## src/rtl/alarm_pkg.sv

```systemverilog
// Shared state encoding and default parameter values for the accident-alarm sequencer.
package alarm_pkg;

  typedef enum logic [2:0] {
    ST_IDLE      = 3'd0,
    ST_QUAL      = 3'd1,
    ST_ALARM     = 3'd2,
    ST_ESCALATED = 3'd3,
    ST_CLEARING  = 3'd4
  } state_t;

  localparam int DEF_DEBOUNCE_CYC = 4;
  localparam int DEF_BLINK_HALF   = 8;
  localparam int DEF_ESC_TIMEOUT  = 64;
  localparam logic [7:0] EVENT_MAX = 8'd255;

  function automatic logic is_latched(input state_t s);
    return (s == ST_ALARM) || (s == ST_ESCALATED);
  endfunction

endpackage

```

## src/rtl/alarm_blink_gen.sv

```systemverilog
// Siren blink generator: high for the first BLINK_HALF enabled cycles, then toggles every BLINK_HALF.
// Control inputs describe the coming cycle, so the siren register is valid right after the edge.
module alarm_blink_gen #(
  parameter int BLINK_HALF = alarm_pkg::DEF_BLINK_HALF
) (
  input  logic clk,
  input  logic rst,
  input  logic en,
  input  logic clr,
  input  logic hold,
  output logic siren
);

  localparam logic [7:0] HALF_LAST = 8'(BLINK_HALF - 1);

  logic [7:0] cnt_reg;
  logic       run_reg;
  logic       siren_reg;

  always_ff @(posedge clk or posedge rst) begin
    if (rst) begin
      cnt_reg   <= '0;
      run_reg   <= 1'b0;
      siren_reg <= 1'b0;
    end else if (clr) begin
      cnt_reg   <= '0;
      run_reg   <= 1'b0;
      siren_reg <= 1'b0;
    end else if (hold) begin
      cnt_reg   <= '0;
      run_reg   <= 1'b0;
      siren_reg <= 1'b1;
    end else if (en) begin
      // First enabled cycle always starts in the "on" phase.
      if (!run_reg) begin
        run_reg   <= 1'b1;
        cnt_reg   <= '0;
        siren_reg <= 1'b1;
      end else if (cnt_reg == HALF_LAST) begin
        cnt_reg   <= '0;
        siren_reg <= ~siren_reg;
      end else begin
        cnt_reg <= cnt_reg + 8'd1;
      end
    end
  end

  assign siren = siren_reg;

endmodule

```

## src/rtl/alarm_seq_ctrl.sv

```systemverilog
// Accident-alarm sequencer: debounce, latch, blinking siren, operator ack and clear-on-release.
// Define ALARM_ESCALATE_EN to build the escalation timer, ESCALATED state and call_out.
module alarm_seq_ctrl
  import alarm_pkg::*;
#(
  parameter int DEBOUNCE_CYC = DEF_DEBOUNCE_CYC,
  parameter int BLINK_HALF   = DEF_BLINK_HALF,
  parameter int ESC_TIMEOUT  = DEF_ESC_TIMEOUT
) (
  input  logic       clk,
  input  logic       rst,
  input  logic       alarm_in,
  input  logic       ack,
  output logic       active,
  output logic       siren,
  output logic       call_out,
  output logic [7:0] event_cnt,
  output logic [2:0] state_o
);

  state_t     state_reg;
  state_t     state_next;
  logic [3:0] qual_cnt_reg;
  logic [7:0] event_cnt_reg;
  logic       active_reg;
  logic       esc_expire;
  logic       blink_en;
  logic       blink_hold;
  logic       blink_clr;

  always_comb begin
    state_next = state_reg;
    case (state_reg)
      ST_IDLE: begin
        if (alarm_in) state_next = (DEBOUNCE_CYC == 1) ? ST_ALARM : ST_QUAL;
      end
      ST_QUAL: begin
        if (!alarm_in)                                  state_next = ST_IDLE;
        else if (int'(qual_cnt_reg) + 1 == DEBOUNCE_CYC) state_next = ST_ALARM;
      end
      ST_ALARM: begin
        // ack takes priority over a coincident timeout.
        if (ack)             state_next = ST_CLEARING;
        else if (esc_expire) state_next = ST_ESCALATED;
      end
      ST_ESCALATED: begin
        if (ack) state_next = ST_CLEARING;
      end
      ST_CLEARING: begin
        if (!alarm_in) state_next = ST_IDLE;
      end
      default: state_next = ST_IDLE;
    endcase
  end

  assign blink_en   = (state_next == ST_ALARM);
  assign blink_hold = (state_next == ST_ESCALATED);
  assign blink_clr  = !(blink_en || blink_hold);

  always_ff @(posedge clk or posedge rst) begin
    if (rst) begin
      state_reg     <= ST_IDLE;
      qual_cnt_reg  <= '0;
      event_cnt_reg <= '0;
      active_reg    <= 1'b0;
    end else begin
      state_reg    <= state_next;
      qual_cnt_reg <= (state_next == ST_QUAL) ? qual_cnt_reg + 4'd1 : 4'd0;
      active_reg   <= is_latched(state_next);
      if (state_next == ST_ALARM && state_reg != ST_ALARM && event_cnt_reg != EVENT_MAX)
        event_cnt_reg <= event_cnt_reg + 8'd1;
    end
  end

`ifdef ALARM_ESCALATE_EN
  localparam logic [15:0] ESC_LAST = 16'(ESC_TIMEOUT - 1);

  logic [15:0] esc_cnt_reg;
  logic        call_out_reg;

  assign esc_expire = (esc_cnt_reg == ESC_LAST);

  // Timer is zero in the first ALARM cycle and counts every ALARM cycle after.
  always_ff @(posedge clk or posedge rst) begin
    if (rst) begin
      esc_cnt_reg  <= '0;
      call_out_reg <= 1'b0;
    end else begin
      esc_cnt_reg  <= (state_reg == ST_ALARM && state_next == ST_ALARM) ? esc_cnt_reg + 16'd1 : 16'd0;
      call_out_reg <= (state_next == ST_ESCALATED);
    end
  end

  assign call_out = call_out_reg;
`else
  assign esc_expire = 1'b0;
  assign call_out   = 1'b0;
`endif

  alarm_blink_gen #(
    .BLINK_HALF(BLINK_HALF)
  ) u_blink (
    .clk  (clk),
    .rst  (rst),
    .en   (blink_en),
    .clr  (blink_clr),
    .hold (blink_hold),
    .siren(siren)
  );

  assign active    = active_reg;
  assign event_cnt = event_cnt_reg;
  assign state_o   = state_reg;

endmodule

```

## config.mk

```make
export PLATFORM = ihp-sg13g2
export DESIGN_NAME = alarm_seq_ctrl
export DESIGN_NICKNAME = d
export VERILOG_FILES = /design/src/rtl/alarm_pkg.sv /design/src/rtl/alarm_blink_gen.sv /design/src/rtl/alarm_seq_ctrl.sv
export SDC_FILE = /design/constraint.sdc
export NUM_CORES = 1
export LEC_CHECK = 0
export ABC_AREA = 1
export ABC_CLOCK_PERIOD_IN_PS = 2100
export BUFFER_PORTS_ARGS = -buffer_cell sg13g2_buf_2
export CORE_ASPECT_RATIO = 0.7
export CORE_MARGIN = 20
export CORE_UTILIZATION = 40
export CTS_CLUSTER_DIAMETER = 40
export DETAILED_ROUTE_END_ITERATION = 12
export GPL_TIMING_DRIVEN = 0
export SLEW_MARGIN = 10
export SYNTH_ARGS = -nofsm -noshare
export SYNTH_HDL_FRONTEND = slang
export SYNTH_HIERARCHICAL = 1
export SYNTH_SLANG_ARGS = --single-unit
```

## constraint.sdc

```tcl
create_clock -name clk -period 2.1 [get_ports clk]
set_input_delay 0.42 -clock clk [delete_from_list [all_inputs] [get_ports clk]]
set_output_delay 0.42 -clock clk [all_outputs]
set_load 0.01 [all_outputs]
```

==> results of run 1 <==
-- layout make-up --
type,instances,area share
multi-input combinational,95,0.3485
sequential,25,0.4801
timing repair buffer,20,0.06828
clock buffer,5,0.02845
tie,1,0.002845
clock inverter,3,0.006401
buffer,3,0.01494
inverter,23,0.05050
-- cell families after synthesis --
logic type | after synthesis
and+or+nand+nor | 72
buffers and inverters | 26
AOI/OAI and AO/OA | 17
other | 1
xor gates and xnor gates | 6
DFF | 25
-- where the power goes --
part	total (W)	internal, W	switching, W
clock	0.000198	0.0000924	0.000106
sequential	0.000692	0.000675	0.0000173
combinational	0.0000769	0.0000344	0.0000425
-- cells in the mapped netlist (all sizes together) (3+ instances only) --
cell,number,area share
inv,23,0.056
nor3,11,0.050
o21ai,9,0.036
nand2b,5,0.020
nand3,7,0.028
nor2,16,0.056
nor2b,4,0.019
xnor2,6,0.038
buf,3,0.017
a21oi,7,0.030
nand2,26,0.092
dfrbpq,25,0.54
-- critical path, stage by stage --
cell     delay [ns]
buf_2          0.06
nand3_1        0.18
nor2_2         0.12
inv_1          0.05
nand2_1        0.04
inv_1          0.06
nor2_1         0.09
inv_1          0.07
nand2_2        0.08
nand3_1        0.13
nor2b_2        0.12
nand2_2        0.08
nand2_2        0.03
nor2b_2        0.09
-- metrics by stage --
stage,area [µm²],hold WS (ns),util,std cells
6_report,2551,0.2710,0.4699,175
3_3_place_gp,2433,0.2555,0.4482,163
2_1_floorplan,2288,0.2456,-,147
4_1_cts,2551,0.2724,0.4699,175
3_5_place_dp,2462,0.2612,0.4535,167
5_1_grt,2551,0.2953,0.4699,175
-- how the worst min path moves through the flow --
stage                                    startpoint                   endpoint  slack, ns
after floorplan           qual_cnt_reg[0]$_DFF_PP0_  qual_cnt_reg[0]$_DFF_PP0_       0.25
after global placement    qual_cnt_reg[0]$_DFF_PP0_  qual_cnt_reg[0]$_DFF_PP0_       0.26
after detailed placement  qual_cnt_reg[0]$_DFF_PP0_  qual_cnt_reg[0]$_DFF_PP0_       0.26
after CTS                 qual_cnt_reg[0]$_DFF_PP0_  qual_cnt_reg[0]$_DFF_PP0_       0.27
after global routing      qual_cnt_reg[0]$_DFF_PP0_  qual_cnt_reg[0]$_DFF_PP0_       0.30
final                     qual_cnt_reg[0]$_DFF_PP0_  qual_cnt_reg[0]$_DFF_PP0_       0.27
-- layer usage --
| metal | track usage | vias to the layer above | share of wire |
|---|---|---|---|
| Metal1 | - | 536 | - |
| Metal2 | 0.09712 | 430 | 0.53 |
| Metal3 | 0.06167 | 2 | 0.47 |
| Metal4 | 0 | 0 | 0.0020 |
| Metal5 | 0 | - | 0 |
==> impl_metrics.toml, run 1 <==
[outcome]
outcome = "completed"

[die]
die_w_um = 130.4
floorplan.initialDensity = 0.4215
num_tap_cells = 0
chipHeight_um = 103.3
die-area_um2 = 13470
core_area_um2 = 5429
floorplan.io_pins = 18
number_of_placement_rows = 16

[synth]
synthXorXnorAreaFrac = 0.03807
synth_mux_area_frac = 0
synth_fp_nets = 151
yosys_most_used_dff = "dfrbpq_1"
synthDistinctLibCells = 24
mappedNetlistArea_um2 = 2288
yosys_warnings = 4
synth-seq-cells = 25
synth-seq-area-share = 0.5353
synth_compound_area_frac = 0.07137
postSynthAreaPerCell_um2 = 15.56
largest_family_of_logic_cells_by_synthesized_area = "simple AND/OR/NAND/NOR gates"
synth-simple-area-share = 0.2791
number_of_cells_produced_by_synthesis = 147

[place]
place_congestion = 0.5047
portBuffers = 16
detailed_place_hpwl_um = 2843
worst_setup_slack_post_dpl_ns = 0.3320

[finish]
nFillCells = 321
layout_commonest_cell = "dfrbpq_1"
multi_input_comb_area_um2 = 889.1
final_net_count = 178
antennaDiodeCount = 0
ratio_of_cells_with_drive_above_1_in_the_final_layout = 0.2171
sequential_cell_area_um2 = 1225
area_delta_synth_final_pct = 11.50
most-common-layout-cells = "dfrbpq_1 (25), inv_1 (24), nand2_1 (20), buf_2 (16), nor2_1 (13)"

[timing]
layout_worst_path_cycle_share = 0.7344
timing.final.max_slew_violations = 0
max-slew-margin-rel = 0.9057
finalCriticalPeriod_ns = 1.542
grt_setup_unrepaired = "false"
fin_tns_setup_ns = 0
report.final.setup_viol = 0
max_clock_freq_mhz = 648.4
timing.final.hold_violations = 0
fin_ws_ns = 0.5577
finalClockSkew_ns = 0.004580
worst-slew-pin-transition_ns = 0.2365
drv_fanout = 0

[worst_setup_path]
worst_setup_path_start_kind = "input pin"
data_required_time_of_the_critical_path_ns = 2.18
r2r.worst_path.cells = 14
worst_r2r_startpoint = "active$_DFF_PP0_"
timing.critical_path.from = "alarm_in"
end_kind = "register"
critPathKind = "in -> reg"
r2r_slack_ns = 0.59
critical_path.max_fanout = 7
crit_end = "u_blink/cnt_reg[7]$_DFFE_PP0P_"
worst_r2r_endpoint = "u_blink/cnt_reg[7]$_DFFE_PP0P_"
worst_ep_arrival_time_ns = 1.62

[drt]
post_drt_via_cell_ratio = 5.531
detail_route.wirelength.metal2_um = 1837
metal4_wirelength_um = 7
first_iter_violations = 24
antenna_violating_nets_post_route = 0
drtPass1Iterations = 4
routed_length_per_instance_um = 19.86
route.metal3.wl_um = 1630
vias = 968
drt_wl_total_um = 3475
route.detailed.drc = 0

[cts]
worst_skew_pair.late_latency_ns = 0.19
max-clock-path-buffers = 2
htree_depth = 2
tritoncts.num_buffers = 5
cts_resized = 0
clk_transition_reported_paths_ns = 0.05
post_cts_hold_buffer_count = 0
cts.root.buffer_cell = "buf_4"
cts_tree = "built"
cts_num_sinks = 25
cts_post_setup_buffers_inserted = 0

[global_route]
number_of_global_route_vias_before_repair = 1031
grt_pass1_wl_um = 5896
grt_max_degree = 9
grt_antenna_before_repair = 0
gr-total-overflow = 0
globalRouteTotalUtil = 0.03846

[min_path]
min_delay_path_depth = 1
hold_class = "reg -> reg"

[power]
p_leak_nw = 190.0
finalPower_w = 0.0009675
pwr_density_cell_nw_per_um2 = 379.2
vdd.ir_drop.worst_mv = 4.237

[job]
number_of_max_cap_violations = 0
(Power assumes the default switching activity.)
==> run 2: changes to the inputs <==
--- a/config.mk
+++ b/config.mk
@@ -5,8 +5,8 @@
 export SDC_FILE = /design/constraint.sdc
 export NUM_CORES = 1
 export LEC_CHECK = 0
-export ABC_AREA = 1
-export ABC_CLOCK_PERIOD_IN_PS = 2100
+export ABC_AREA = 0
+export ABC_CLOCK_PERIOD_IN_PS = 1400
 export BUFFER_PORTS_ARGS = -buffer_cell sg13g2_buf_2
 export CORE_ASPECT_RATIO = 0.7
 export CORE_MARGIN = 20
==> constraint.sdc (replaced) <==
create_clock -name clk -period 1.4 [get_ports clk]
set_input_delay 0.28 -clock clk [delete_from_list [all_inputs] [get_ports clk]]
set_output_delay 0.28 -clock clk [all_outputs]
set_load 0.01 [all_outputs]
==> run 2 against run 1 <==
Clock skew fell by 0.0017 ns. Register-to-register slack got worse by 0.50 ns. Routed wire length rose by 17%. Clock power rose by 53%. Sequential share of layout area fell by 3.3 points. Hold slack improved by 0.012 ns. Count of clock-buffer cells in the layout did not move. Flip-flop and latch count did not move. Via count rose by 11%. Sequential power rose by 52%. Synthesized cell count fell by 5.4%.
==> impl_metrics.toml, run 2 <==
[outcome]
outcome = "completed"

[power]
pwr_density_cell_nw_per_um2 = 536.5
vdd.ir_drop.worst_mv = 5.121
power.share.sequential = 0.711
p_int_w = 0.001208
switching_share = 0.1805
p_leak_nw = 185.6
share_clk_of_total_power = 0.206
net-switching-power_w = 0.0002663
p_comb_frac = 0.084

[cts]
clk_transition_reported_paths_ns = 0.05
cts_tree = "built"
max-clock-path-buffers = 2
post_cts_hold_buffer_count = 0
tritoncts.num_buffers = 5
cts_num_sinks = 25
worst_skew_pair.late_latency_ns = 0.19
cts.root.buffer_cell = "buf_4"
htree_depth = 2

[finish]
final_net_count = 178
nFillCells = 321
postLayoutCellArea_um2 = 2749
sequential_cell_area_um2 = 1230
most-common-layout-cells = "dfrbpq_1 (22), buf_2 (19), inv_1 (14), nor2_1 (13), buf_1 (11)"
ratio_of_cells_with_drive_above_1_in_the_final_layout = 0.2457
postLayoutCoreUtil = 0.4957
multi_input_comb_area_um2 = 1078
area_delta_synth_final_pct = 15.47
layout_commonest_cell = "dfrbpq_1"
antennaDiodeCount = 0

[drt]
antenna_violating_nets_post_route = 0
drt_wl_total_um = 4067
post_drt_via_cell_ratio = 6.137
routed_length_per_instance_um = 23.24
first_iter_violations = 39
drtPass1Iterations = 4
route.detailed.drc = 0
vias = 1074

[timing]
timing.final.max_slew_violations = 0
finalCriticalPeriod_ns = 1.314
max_clock_freq_mhz = 761.3
grt_setup_unrepaired = "true"
layout_worst_path_cycle_share = 0.9383
report.final.setup_viol = 0
fin_tns_setup_ns = 0
drv_fanout = 0
finalClockSkew_ns = 0.002910
max-slew-margin-rel = 0.8657
timing.final.hold_violations = 0
worst-slew-pin-transition_ns = 0.3368

[synth]
yosys.area.top_type_share = 0.5145
mappedNetlistArea_um2 = 2380
synth_commonest_cells = "dfrbpq_1 (25), nor2_1 (13), inv_1 (12), a21oi_1 (9), nand2_1 (9)"
synth_fp_nets = 143
synth-seq-cells = 25
post-synth-top-count-cell = "dfrbpq_1"
yosys_most_used_dff = "dfrbpq_1"
number_of_cells_produced_by_synthesis = 139
synth-seq-area-share = 0.5145
synthDistinctLibCells = 31
yosys_warnings = 4
netlist.top_cell.by_area = "dfrbpq_1"
yosys-top-cells-area = "dfrbpq_1 (51%), mux2_1 (5.3%), nor2_1 (4.0%), a21oi_1 (3.4%), nor3_1 (3.0%)"
postSynthAreaPerCell_um2 = 17.13

[worst_setup_path]
worst_setup_path_start_kind = "register"
timing.critical_path.from = "state_o[0]$_DFF_PP0_"
critical_path.max_fanout = 5
critPathKind = "reg -> reg"
end_kind = "register"
worst_r2r_startpoint = "state_o[0]$_DFF_PP0_"
data_required_time_of_the_critical_path_ns = 1.48
worst_ep_arrival_time_ns = 1.39

[place]
placed_area_um2 = 2566
portBuffers = 16
place_congestion = 0.4631
detailed_place_hpwl_um = 2959

[die]
die-area_um2 = 13820
floorplan.initialDensity = 0.4293
num_tap_cells = 0
floorplan.io_pins = 18
number_of_placement_rows = 16
chipHeight_um = 104.5
die_w_um = 132.2
core_area_um2 = 5545

[global_route]
grt_antenna_before_repair = 0
gr-total-overflow = 0
grt_pass1_wl_um = 6703
number_of_global_route_vias_before_repair = 1157
grt_max_degree = 9
globalRouteTotalUtil = 0.04262

[min_path]
hold_sp = "qual_cnt_reg[0]$_DFF_PP0_"
hold_class = "reg -> reg"

[job]
number_of_max_cap_violations = 0
[run 2: cell types whose count changed after synthesis, sizes merged, moves of 4 or more]
cell and delta:
inv -10, nor4 +4, mux2 +8, nand2b -4, nand2 -16
[run 2: kinds of logic (layout without fill, tap and decap cells)]
family / after synthesis / count (layout) / share of synthesized area
AOI/OAI and AO/OA: 19 / 19 / 0.07543
DFF: 25 / 25 / 0.5145
buffers and inverters: 16 / 52 / 0.04116
muxes: 8 / 8 / 0.06174
other: 1 / 1 / 0.003049
and+or+nand+nor: 63 / 63 / 0.2614
xor gates and xnor gates: 7 / 7 / 0.04268
[run 2: area by class of cell]
cell class / instances / share of cell area
sequential: 25 / 0.4475
inverter: 13 / 0.02838
clock inverter: 3 / 0.005941
clock buffer: 5 / 0.02640
multi-input combinational: 97 / 0.3921
tie: 1 / 0.002640
buffer: 2 / 0.005281
timing repair buffer: 29 / 0.09175
[run 2: routing by layer]
metal	track usage	wire, µm	part of all wire	vias up
Metal5	0	0	0	-
Metal4	0	36	0.0089	0
Metal3	0.07470	1919	0.47	10
Metal2	0.09878	2111	0.52	497
Metal1	-	-	-	567
[run 2: critical path, cell delays in order, from the launching register on]
cell,delay (ns)
dfrbpq_2,0.21
inv_4,0.04
nor4_2,0.18
nand3b_1,0.15
a21oi_2,0.10
buf_2,0.12
inv_2,0.06
o21ai_1,0.13
a21oi_1,0.07
mux2_1,0.15
[run 2: through the flow]
step / hold slack, ns / total power, W / instances / worst slack, ns
2_1_floorplan: 0.2605 / 0.001122 / 139 / -0.01630
3_3_place_gp: 0.2672 / 0.001170 / 155 / -0.2543
3_5_place_dp: 0.2727 / 0.001176 / 159 / -0.2536
4_1_cts: 0.2787 / 0.001479 / 172 / 0.01724
5_1_grt: 0.2963 / 0.001522 / 175 / -0.02319
6_report: 0.2830 / 0.001475 / 175 / 0.08641
[run 2: power groups by stage]
| stage | combinational (W) | sequential, W | clock (W) |
|---|---|---|---|
| after floorplan | 0.0000629 | 0.00106 | 0 |
| after CTS | 0.000122 | 0.00105 | 0.000311 |
| after global placement | 0.000112 | 0.00106 | 0 |
| final | 0.000124 | 0.00105 | 0.000303 |
| after global routing | 0.000139 | 0.00105 | 0.000332 |
| after detailed placement | 0.000117 | 0.00106 | 0 |
[run 2: path summary, 6_finish.rpt]
| path | slack (ns) | depth (start not counted) | end |
|---|---|---|---|
| setup / recovery | 0.09 | 9 | u_blink/siren$_DFFE_PP0P_ |
| hold reg to reg | 0.28 | 1 | qual_cnt_reg[0]$_DFF_PP0_ |
| hold / removal | 0.28 | 1 | qual_cnt_reg[0]$_DFF_PP0_ |
| max in group asynchronous | 0.57 | 4 | event_cnt[7]$_DFFE_PP0P_ |
| setup reg to reg | 0.09 | 9 | u_blink/siren$_DFFE_PP0P_ |
| min in group asynchronous | 0.34 | 2 | u_blink/siren$_DFFE_PP0P_ |
[run 2: timing repair]
action | CTS | global route
setup buffers | 5 | 4
gates resized for setup | 2 | 6
setup endpoints to repair | 6 | 6
pin swaps | 2 | 4
hold endpoints to repair | 0 | 0
==> run 3: changes to the inputs <==
--- a/config.mk
+++ b/config.mk
@@ -6,7 +6,7 @@
 export NUM_CORES = 1
 export LEC_CHECK = 0
 export ABC_AREA = 0
-export ABC_CLOCK_PERIOD_IN_PS = 1400
+export ABC_CLOCK_PERIOD_IN_PS = 1300
 export BUFFER_PORTS_ARGS = -buffer_cell sg13g2_buf_2
 export CORE_ASPECT_RATIO = 0.7
 export CORE_MARGIN = 20
==> constraint.sdc (replaced) <==
create_clock -name clk -period 1.3 [get_ports clk]
set_input_delay 0.26 -clock clk [delete_from_list [all_inputs] [get_ports clk]]
set_output_delay 0.26 -clock clk [all_outputs]
set_load 0.01 [all_outputs]
==> run 3 against run 2 <==
Clock power up 4%. Die area unchanged. Critical endpoint unchanged. Hold slack worse by 0.0093 ns. Flip-flop and latch count unchanged. Via count about the same. The flow now finishes with violations (negative setup slack). Largest cell class unchanged. Non-clock buffer count up 1. Fmax down 0.14%. First-iteration DRC count up 13%.
==> impl_metrics.toml, run 3 (synthesis results as in run 2) <==
[place]
worst_setup_slack_post_dpl_ns = -0.3145
place_congestion = 0.4561
portBuffers = 16
detailed_place_hpwl_um = 2970
inst_count_dp = 159

[finish]
finalNonFillerCells = 176
ratio_of_cells_with_drive_above_1_in_the_final_layout = 0.2614
most-common-layout-cells = "dfrbpq_1 (21), buf_2 (21), inv_1 (14), nor2_1 (13), buf_1 (10)"
postLayoutCoreUtil = 0.4984
nFillCells = 331
area_delta_synth_final_pct = 16.08
final_net_count = 179
antennaDiodeCount = 0

[drt]
first_iter_violations = 44
route.detailed.drc = 0
vias = 1075
drtPass1Iterations = 4
routed_length_per_instance_um = 23.10
post_drt_via_cell_ratio = 6.108
drt_wl_total_um = 4065
antenna_violating_nets_post_route = 0

[timing]
report.final.setup_viol = 2
max-slew-margin-rel = 0.8750
finalClockSkew_ns = 0.001403
grt_setup_unrepaired = "true"
timing.final.hold_violations = 0
worst-slew-pin-transition_ns = 0.3133
fin_ws_ns = -0.01544
max_clock_freq_mhz = 760.2
timing.final.max_slew_violations = 0
layout_worst_path_cycle_share = 1.012
finalCriticalPeriod_ns = 1.315
drv_fanout = 0

[power]
p_leak_nw = 183.3
pwr_density_cell_nw_per_um2 = 571.0
vdd.ir_drop.worst_mv = 3.218
finalPower_w = 0.001578

[cts]
cts_tree = "built"
worst_skew_pair.late_latency_ns = 0.19
htree_depth = 2
tritoncts.num_buffers = 5
clk_transition_reported_paths_ns = 0.05
max-clock-path-buffers = 2
post_cts_hold_buffer_count = 0
cts.root.buffer_cell = "buf_4"
cts_num_sinks = 25

[worst_setup_path]
worst_setup_path_start_kind = "register"
critPathKind = "reg -> reg"
end_kind = "register"
critical_path.max_fanout = 5
worst_ep_arrival_time_ns = 1.39
data_required_time_of_the_critical_path_ns = 1.38

[die]
num_tap_cells = 0
core_area_um2 = 5545
die_w_um = 132.2
chipHeight_um = 104.5
die-area_um2 = 13820
number_of_placement_rows = 16
floorplan.initialDensity = 0.4293
floorplan.io_pins = 18

[global_route]
grt_pass1_wl_um = 6825
gr-total-overflow = 0
grt_max_degree = 9
grt_antenna_before_repair = 0
number_of_global_route_vias_before_repair = 1113
globalRouteTotalUtil = 0.04358

[outcome]
violations = "negative setup slack"
outcome = "finished with violations"

[min_path]
hold_class = "in -> reg"

[job]
number_of_max_cap_violations = 0
==> run 3: worst max-delay path, cell delays in order, from the launching register on <==
cell	delay, ns
dfrbpq_2	0.20
inv_4	0.04
nor4_2	0.18
nand3b_1	0.15
a21oi_2	0.11
buf_2	0.12
inv_4	0.04
o21ai_1	0.13
a21oi_1	0.08
mux2_1	0.15
==> run 3: layout make-up <==
| class | count | area, µm² | share of cell area |
|---|---|---|---|
| multi-input cells | 97 | 1076 | 0.3894 |
| clock buffers | 5 | 72.58 | 0.02626 |
| clock inverters | 3 | 16.33 | 0.005909 |
| repair buffers | 30 | 263.1 | 0.09521 |
| inverters | 13 | 81.65 | 0.02955 |
| tie cells | 1 | 7.258 | 0.002626 |
| flip-flops and latches | 25 | 1232 | 0.4458 |
| plain buffers | 2 | 14.52 | 0.005253 |
==> run 3: repair_timing <==
action / in CTS / in global routing
setup buffers: 6 / 4
cloned: 0 / 0
pin swaps: 4 / 2
setup endpoints to repair: 6 / 11
resized for setup: 5 / 6
==> run 3: per-stage QoR <==
stage          area [µm²]  hold WS [ns]  setup TNS (ns)
3_5_place_dp         2566        0.2717          -1.366
6_report             2763        0.2737        -0.01716
2_1_floorplan        2391        0.2605         -0.2855
5_1_grt              2763        0.2767         -0.4332
4_1_cts              2716        0.2669               0
3_3_place_gp         2537        0.2673          -1.878
==> run 3: worst paths after layout <==
path,from,endpoint,slack (ns),depth (start not counted)
max,state_o[0]$_DFF_PP0_,u_blink/siren$_DFFE_PP0P_,-0.02,9
min,ack,state_o[2]$_DFF_PP0_,0.27,3
max reg2reg,state_o[0]$_DFF_PP0_,u_blink/siren$_DFFE_PP0P_,-0.02,9
min reg2reg,u_blink/cnt_reg[7]$_DFFE_PP0P_,u_blink/cnt_reg[7]$_DFFE_PP0P_,0.33,2
max in group asynchronous,rst,qual_cnt_reg[1]$_DFF_PP0_,0.50,4
min in group asynchronous,rst,u_blink/cnt_reg[6]$_DFFE_PP0P_,0.34,2
==> run 3: metal layers <==
layer	GRT usage	wire length (µm)	vias up
Metal1	-	-	568
Metal2	0.1096	2106	488
Metal3	0.07009	1867	19
Metal4	0	91	0
Metal5	0	0	-
==> run 3: where the power goes <==
part | switching (W) | internal [W] | total, W
clock network | 0.000165 | 0.000149 | 0.000314
registers | 0.0000352 | 0.00109 | 0.00113
logic | 0.0000732 | 0.0000621 | 0.000135
total | 0.000273 | 0.00130 | 0.00158
